**src/rtl/hack_bus_pkg.sv**
```systemverilog
// Shared definitions for the hack bus fan-out/fan-in blocks, so that the
// demux and the arbitrating mux agree on select-code widths.
package hack_bus_pkg;

  localparam int MAX_CHANNELS = 16;

  function automatic int sel_w(input int n);
    return (n <= 1) ? 1 : $clog2(n);
  endfunction

endpackage

```
**src/rtl/rr_arbiter_np.sv**
```systemverilog
// Round-robin arbiter: grants the first requester at or after ptr, wrapping
// from N-1 to 0. ptr moves past the winner only when the caller reports a transfer.
module rr_arbiter_np
  import hack_bus_pkg::*;
#(
  parameter int N = 2
) (
  input  logic                i_clk,
  input  logic                i_rst,
  input  logic [N-1:0]        i_req,
  input  logic                i_advance,
  output logic [N-1:0]        o_grant,
  output logic [sel_w(N)-1:0] o_grant_idx
);

  localparam int W = sel_w(N);
  localparam logic [W-1:0] LAST_IDX = W'(N - 1);

  logic [W-1:0] ptr_q;
  logic [W-1:0] ptr_d;
  logic [W-1:0] idx_s;
  logic [W-1:0] cand_s;
  logic         found_s;

  // Wrap-around search; candidate indices are folded so they never reach N.
  always_comb begin
    int cand;
    found_s = 1'b0;
    idx_s   = '0;
    cand_s  = '0;
    cand    = 0;
    for (int i = 0; i < N; i++) begin
      cand = int'(ptr_q) + i;
      if (cand >= N) begin
        cand = cand - N;
      end else begin
        cand = cand;
      end
      cand_s = W'(cand);
      if (!found_s && i_req[cand_s]) begin
        found_s = 1'b1;
        idx_s   = cand_s;
      end else begin
        found_s = found_s;
      end
    end
  end

  assign o_grant     = found_s ? (N'(1) << idx_s) : '0;
  assign o_grant_idx = idx_s;

  // Pointer steps past the winner only on an accepted transfer.
  always_comb begin
    ptr_d = ptr_q;
    if (i_advance) begin
      ptr_d = (idx_s == LAST_IDX) ? '0 : idx_s + W'(1);
    end else begin
      ptr_d = ptr_q;
    end
  end

  // Pointer register.
  always_ff @(posedge i_clk or posedge i_rst) begin
    if (i_rst) begin
      ptr_q <= '0;
    end else begin
      ptr_q <= ptr_d;
    end
  end

endmodule

```
**src/rtl/mux_arb_np.sv**
```systemverilog
// N-to-1 round-robin merge of valid/ready source channels into one registered
// output stream that carries the index of the winning source.
module mux_arb_np
  import hack_bus_pkg::*;
#(
  parameter int N = 2,
  parameter int D = 16
) (
  input  logic                i_clk,
  input  logic                i_rst,
  input  logic [N-1:0]        i_valid,
  input  logic [D-1:0]        i_data [N-1:0],
  output logic [N-1:0]        o_ready,
  output logic                o_valid,
  output logic [D-1:0]        o_data,
  output logic [sel_w(N)-1:0] o_sel,
  input  logic                i_ready
);

  localparam int W = sel_w(N);

  logic [N-1:0] grant_s;
  logic [W-1:0] grant_idx_s;
  logic         free_s;
  logic         advance_s;

  logic         valid_q;
  logic         valid_d;
  logic [D-1:0] data_q;
  logic [D-1:0] data_d;
  logic [W-1:0] sel_q;
  logic [W-1:0] sel_d;

  rr_arbiter_np #(
    .N(N)
  ) u_arb (
    .i_clk      (i_clk),
    .i_rst      (i_rst),
    .i_req      (i_valid),
    .i_advance  (advance_s),
    .o_grant    (grant_s),
    .o_grant_idx(grant_idx_s)
  );

  // The register can take a word when empty or when it drains this same cycle.
  always_comb begin
    free_s    = !valid_q || i_ready;
    o_ready   = (free_s && !i_rst) ? grant_s : '0;
    advance_s = |o_ready;
  end

  // Output register next state: load, drain, or hold.
  always_comb begin
    valid_d = valid_q;
    data_d  = data_q;
    sel_d   = sel_q;
    if (advance_s) begin
      valid_d = 1'b1;
      data_d  = i_data[grant_idx_s];
      sel_d   = grant_idx_s;
    end else if (valid_q && i_ready) begin
      valid_d = 1'b0;
    end else begin
      valid_d = valid_q;
    end
  end

  // Output register; reset discards any held word.
  always_ff @(posedge i_clk or posedge i_rst) begin
    if (i_rst) begin
      valid_q <= 1'b0;
      data_q  <= '0;
      sel_q   <= '0;
    end else begin
      valid_q <= valid_d;
      data_q  <= data_d;
      sel_q   <= sel_d;
    end
  end

  assign o_valid = valid_q;
  assign o_data  = data_q;
  assign o_sel   = sel_q;

endmodule

```
**config.mk**
```make
export PLATFORM = asap7
export DESIGN_NAME = mux_arb_np
export DESIGN_NICKNAME = d
export VERILOG_FILES = /design/src/rtl/hack_bus_pkg.sv /design/src/rtl/rr_arbiter_np.sv /design/src/rtl/mux_arb_np.sv
export SDC_FILE = /design/constraint.sdc
export NUM_CORES = 1
export LEC_CHECK = 0
export ABC_AREA = 1
export BUFFER_PORTS_ARGS = -buffer_cell BUFx2_ASAP7_75t_R
export CORE_ASPECT_RATIO = 1.5
export CORE_UTILIZATION = 53
export CORNER = TC
export CTS_BUF_LIST = BUFx4_ASAP7_75t_R
export DETAILED_ROUTE_END_ITERATION = 16
export PLACE_DENSITY_LB_ADDON = 0.12
export SLEW_MARGIN = 20
export SYNTH_ARGS = -nofsm -noshare
export SYNTH_HDL_FRONTEND = slang
export SYNTH_HIERARCHICAL = 1
export SYNTH_MINIMUM_KEEP_SIZE = 0
export SYNTH_SLANG_ARGS = --single-unit
export TNS_END_PERCENT = 1
```
**constraint.sdc**
```tcl
# times in ps, capacitances in fF
create_clock -name i_clk -period 265 [get_ports i_clk]
set_input_delay 53 -clock i_clk [delete_from_list [all_inputs] [get_ports i_clk]]
set_output_delay 53 -clock i_clk [all_outputs]
set_load 3 [all_outputs]
```
==> metrics, run 1 <==
clk_skew=2.491 ps; initial core utilization=0.5494; final worst slack=approximately 7.2 ps; WL/cell=1.140 um; sequential fraction of design power=0.329; overall power=0.3658 mW; dpl ws=31.14 ps; number of setup buffers added after CTS=0; share of layout cells above drive strength 1=0.4733; I/O pin count=57; Num CTS Buffers=3; detailed-route via count=1,420; n_diodes=0; fin crit share=0.9727; clock sink total=19; gr ovfl total=0; Slew Limit Fails=0; # nets final=281; YS warnings=33; VDD IR max=roughly 4.8 mV; drt initial violations=6; Remaining DRCs=0; Sw Pwr=between 0.15 and 0.2 mW; worst-skew pair later-pin latency=51 ps; Leakage=~19 nW; CP Launch Type=register; Synth Register Bits=19; slew margin rel.=0.8268; Syn Inst Count=roughly 160; IO Port Bufs=56; gpl congestion=0.5044; PD cells=13,150 nW/um^2; Site Rows=28; RSZ-0062 raised after global routing=false; drt pass-1 iters=2; Data arrival, critical path=205 ps; Slew @ Worst Pin=55.42 ps; Sw Ratio=0.4335; ANT nets after route=0; most frequent cells in the layout=BUFx2, NAND2x1, NAND2x2; Detailed Place HPWL=305.3 um; P_int=0.2072 mW; fillers=205; CTS Hold Bufs=0; sequential fraction of the synthesis area=0.3416; Crit Path Class=register to primary output; routed wire length=341 um; Synth area leaders=DFFASRHQNx1, NAND2x2, NAND2x1; area leader, netlist=DFFASRHQNx1; Yosys cell types=18; Avg Cell Area, Syn=0.1286 sq um; clk slew on worst S/H paths=22 ps; DIE AREA=69.52 sq um; CTS tree=built; # setup viols final=0; final critical-path required period=257.8 ps; area grow syn2layout=31.95%; vias per cell=4.749; Worst Path Max Fanout=3; run status=completed; Clock Path Buffers=2; GR Util All Layers=0.06418; Mapped Area=21.08 sq um; Setup crit end kind=primary output; commonest non-fill, non-tap cell in the layout=BUFx2; Setup TNS Final=0 ps; Hold WC Path Type=input port to asynchronous set/reset pin; H-tree levels=1; FMAX=3879 MHz; hold_ws=roughly 3.2 ps; CTS Root Cell=BUFx4; critical path data required time=approximately 210 ps; combinational power share=0.525; largest net degree at the start of global routing=19; Die W=between 7 and 8 um; clock power share=0.146; Synth top area share=0.3416; Core ar.=38.37 sq um; vias in the first global route=1,488; first-pass GRT wire length=582 um; total of max-cap violations=0; final hold vios=0; die height=9.724 um
## sequential cells by signal (all words and copies together), names as in the netlist
name,cells
o_sel,1
o_valid,1
u_arb/ptr_q,1
o_data,16
## synth_stat cells
| master | count |
|---|---|
| BUFx6f | 1 |
| INVx3 | 11 |
| NAND2x2 | 28 |
| TIEHIx1 | 2 |
| AOI21x1 | 4 |
| OAI21x1 | 18 |
| DFFASRHQNx1 | 19 |
| INVx4 | 1 |
| BUFx2 | 2 |
| INVx2 | 1 |
| AO21x2 | 1 |
| INVx1 | 28 |
| NAND2x1 | 39 |
| NOR2x1 | 3 |
| BUFx12f | 2 |
| OA21x2 | 1 |
| BUFx3 | 2 |
| BUFx4 | 1 |
## area by class of cell
class | instances | area [sq um] | area share
multi-input combinational | 94 | 10.53 | 0.3784
sequential | 19 | 7.203 | 0.2589
timing repair buffer | 66 | 5.016 | 0.1803
inverter | 41 | 2.202 | 0.07914
tap | 56 | 1.633 | 0.05870
tie | 19 | 0.8311 | 0.02987
clock buffer | 4 | 0.4082 | 0.01468
## power by group through the flow
| stage | clock, mW | sequential (mW) | combinational, mW |
|---|---|---|---|
| after floorplan | 0 | 0.122 | 0.152 |
| after global placement | 0 | 0.122 | 0.193 |
| after detailed placement | 0 | 0.123 | 0.194 |
| after CTS | 0.0537 | 0.121 | 0.195 |
| after global routing | 0.0559 | 0.122 | 0.202 |
| final | 0.0533 | 0.120 | 0.192 |
## logic make-up after synthesis
group                  after synthesis  share of synthesized area
and+or+nand+nor                     70                     0.3679
buffers and inverters               49                     0.1549
AOI/OAI and AO/OA                   24                     0.1314
DFF                                 19                     0.3416
other                                2                   0.004149
## critical path: stages (launching register included)
cell,delay (ps)
DFFASRHQNx1,71
OA21x2,34
INVx2,11
NOR2x1,11
BUFx2,25
## final timing paths
check	start	to	slack [ps]	depth (start not counted)
hold reg to reg	o_data[1]$_DFFE_PP0P_	o_data[1]$_DFFE_PP0P_	71	3
setup reg to reg	u_arb/ptr_q$_DFFE_PP0P_	o_data[1]$_DFFE_PP0P_	32	7
max in group asynchronous	i_rst	o_data[0]$_DFFE_PP0P_	212	3
setup / recovery	u_arb/ptr_q$_DFFE_PP0P_	o_ready[0]	7	4
hold / removal	i_rst	u_arb/ptr_q$_DFFE_PP0P_	3	2
min in group i_clk	i_ready	o_valid$_DFFE_PP0P_	35	3
## metal layers
| layer | wire length [um] | global-route usage | up-vias |
|---|---|---|---|
| M7 | 0 | 0 | - |
| M6 | 0 | 0 | 0 |
| M4 | 38 | 0.03589 | 27 |
| M1 | - | - | 603 |
| M2 | 102 | 0.1011 | 720 |
| M3 | 175 | 0.1381 | 70 |
| M5 | 25 | 0.03667 | 0 |
## per-stage QoR
stage / utilization / cell area (sq um) / instances
after global routing: 0.7249 / 27.82 / 299
after global placement: 0.7135 / 27.38 / 295
after detailed placement: 0.7135 / 27.38 / 295
final: 0.7249 / 27.82 / 299
after CTS: 0.7242 / 27.79 / 299
after floorplan: - / 21.83 / 181
## timing repair
action                                  in CTS  in global routing
endpoints found under the hold margin        0                  0
gates cloned                                 0                  0
pin swaps                                    1                  1
endpoints found under the setup margin       1                  2
gates resized for setup                      0                  2
Note: power is estimated with default switching activity, not from simulation.
==> inputs of run 2 (changes only) <==
- BUFFER_PORTS_ARGS: -buffer_cell BUFx2_ASAP7_75t_R -> default
- CORE_UTILIZATION: 53 -> 65
- DONT_BUFFER_PORTS: default -> 1
- REMOVE_ABC_BUFFERS: default -> 1
==> run 2 against run 1 <==
Highest routed layer unchanged. Die area is 14% lower. First-iteration DRC count rose to 4.2 times the previous value. Register-to-register slack worse by 6 ps. Critical endpoint unchanged. Sequential power is essentially flat. Core utilization grew 2.3 points. Clock skew is 0.83 ps lower. Worst hold slack got worse by 1.7 ps. Via count is 14% lower. Largest cell class unchanged. Critical path depth is 1 lower. Critical path type unchanged.
==> metrics, run 2 (synthesis gave the netlist of run 1 again) <==
# setup viols final=0 (unchanged); # nets final=221 (-21%); critical path data required time=212 ps (about the same); final critical-path required period=249.6 ps (-8.206 ps); Post-Layout Cell Count=233 (-22%); clock sink total=19 (unchanged); DR WL M4=39 um (+2.6%); Hold WC Path Type=input port to asynchronous set/reset pin; DIE AREA=59.68 sq um (-14%); Crit Path Class=register to primary output; Worst Path Max Fanout=3 (unchanged); Die W=6.650 um (-7.0%); gr ovfl total=0 (unchanged); DRT M2 WL=92 um (-9.8%); gpl congestion=0.5268 (+4.4%); VDD IR max=5.021 mV (+5.3%); Slew @ Worst Pin=79.55 ps (+24.13 ps); IO Port Bufs=0 (-100%); die height=8.975 um (-7.7%); initial core utilization=0.6805 (+0.1311); GR Util All Layers=0.07064 (+0.006467); most frequent cells in the layout=NAND2x1, INVx1, NAND2x2; clk_skew=1.664 ps (-0.8264 ps); ANT nets after route=0 (unchanged); I/O pin count=57 (unchanged); routed wire length=318 um (-6.7%); slew margin rel.=0.7514 (-0.07539); routed length on M3=149 um (-15%); run status=completed; Core ar.=30.98 sq um (-19%); drt initial violations=25 (+19); vias in the first global route=1,298 (-13%); RSZ-0062 raised after global routing=false; CTS Root Cell=BUFx4; commonest non-fill, non-tap cell in the layout=NAND2x1; Layout Utilization=0.7482 (+0.02331); largest net degree at the start of global routing=20 (+1); fin crit share=0.9418 (-0.03097); CP max-delay cell=DFFASRHQNx1; Cells after DPL=228 (-23%); share of layout cells above drive strength 1=0.2896 (-0.1836); Data arrival, critical path=197 ps (-8 ps); CTS resizes=0 (unchanged); Highest Signal Layer=M5; PD cells=13,980 nW/um^2 (+6.3%); final hold vios=0 (unchanged); WL/cell=1.365 um (+20%); Largest register FFs=16 (unchanged); CTS Hold Bufs=1 (+1); critical-path cell list=OA21x2 -> INVx1 -> NOR2x1; Remaining DRCs=0 (unchanged); Setup crit end kind=primary output; Num CTS Buffers=3 (unchanged); CTS tree=built; drt pass-1 iters=4 (+2); n_diodes=0 (unchanged); Detailed Place HPWL=273.8 um (-10%); FMAX=4007 MHz (+3.3%); Clock Path Buffers=2 (unchanged); H-tree levels=1 (unchanged); vias per cell=5.227 (+10%); total of max-cap violations=0 (unchanged); detailed-route via count=1,218 (-14%); worst-skew pair later-pin latency=51 ps (about the same); Leakage=14.18 nW (-24%); clk slew on worst S/H paths=21 ps (about the same); CP Launch Type=register; CP peak stage delay=71 ps (about the same); number of setup buffers added after CTS=0 (unchanged); area grow syn2layout=9.957%; Slew Limit Fails=0 (unchanged); first-pass GRT wire length=528 um (-9.3%); Site Rows=25 (-11%)
run 2: critical path: cells and delay by family (launching register included):
kind / cells / cell delay [ps]
AO/OA/AOI/OAI: 1 / 34
buffers and inverters: 1 / 16
AND/OR/NAND/NOR: 1 / 24
flip-flops: 1 / 71
run 2: final cells by class:
class / count / area [sq um]
tie: 19 / 0.8311
timing repair buffer: 6 / 0.6269
tap: 50 / 1.458
clock inverter: 1 / 0.05832
multi-input combinational: 94 / 10.53
fill: 172 / 7.800
clock buffer: 3 / 0.3062
sequential: 19 / 7.203
inverter: 41 / 2.172
run 2: per-layer routing:
metal,GRT usage,vias to the layer above
M5,0.04555,0
M7,0,-
M2,0.1297,626
M3,0.1350,76
M1,-,483
M6,0,0
M4,0.03855,33
run 2: power breakdown:
part | switching (mW) | internal, mW | leakage [nW]
Clock | 0.0266 | 0.0215 | 0.409
Sequential | 0.0142 | 0.106 | 3.22
Combinational | 0.110 | 0.0462 | 10.6
run 2: path summary, 6_finish.rpt:
path,from,endpoint,depth (start not counted),slack (ps)
max in group asynchronous,i_rst,o_data[14]$_DFFE_PP0P_,2,235
min reg2reg,u_arb/ptr_q$_DFFE_PP0P_,u_arb/ptr_q$_DFFE_PP0P_,3,79
min in group i_clk,i_ready,o_valid$_DFFE_PP0P_,2,16
min,i_rst,u_arb/ptr_q$_DFFE_PP0P_,2,1
max reg2reg,u_arb/ptr_q$_DFFE_PP0P_,o_data[2]$_DFFE_PP0P_,5,26
max,u_arb/ptr_q$_DFFE_PP0P_,o_ready[0],3,15
run 2: through the flow:
stage          setup TNS, ps  power (mW)  instance area (sq um)  hold slack, ps  setup slack, ps
6_report                   0      0.3242                  23.18           1.482            15.43
3_3_place_gp               0      0.2770                  22.74           35.92            32.17
5_1_grt                    0      0.3363                  23.18          0.2361            9.127
3_5_place_dp               0      0.2799                  22.74           36.12            27.59
2_1_floorplan          -4100      0.2664                  20.73           35.37           -224.0
4_1_cts                    0      0.3271                  23.18          0.8595            14.17
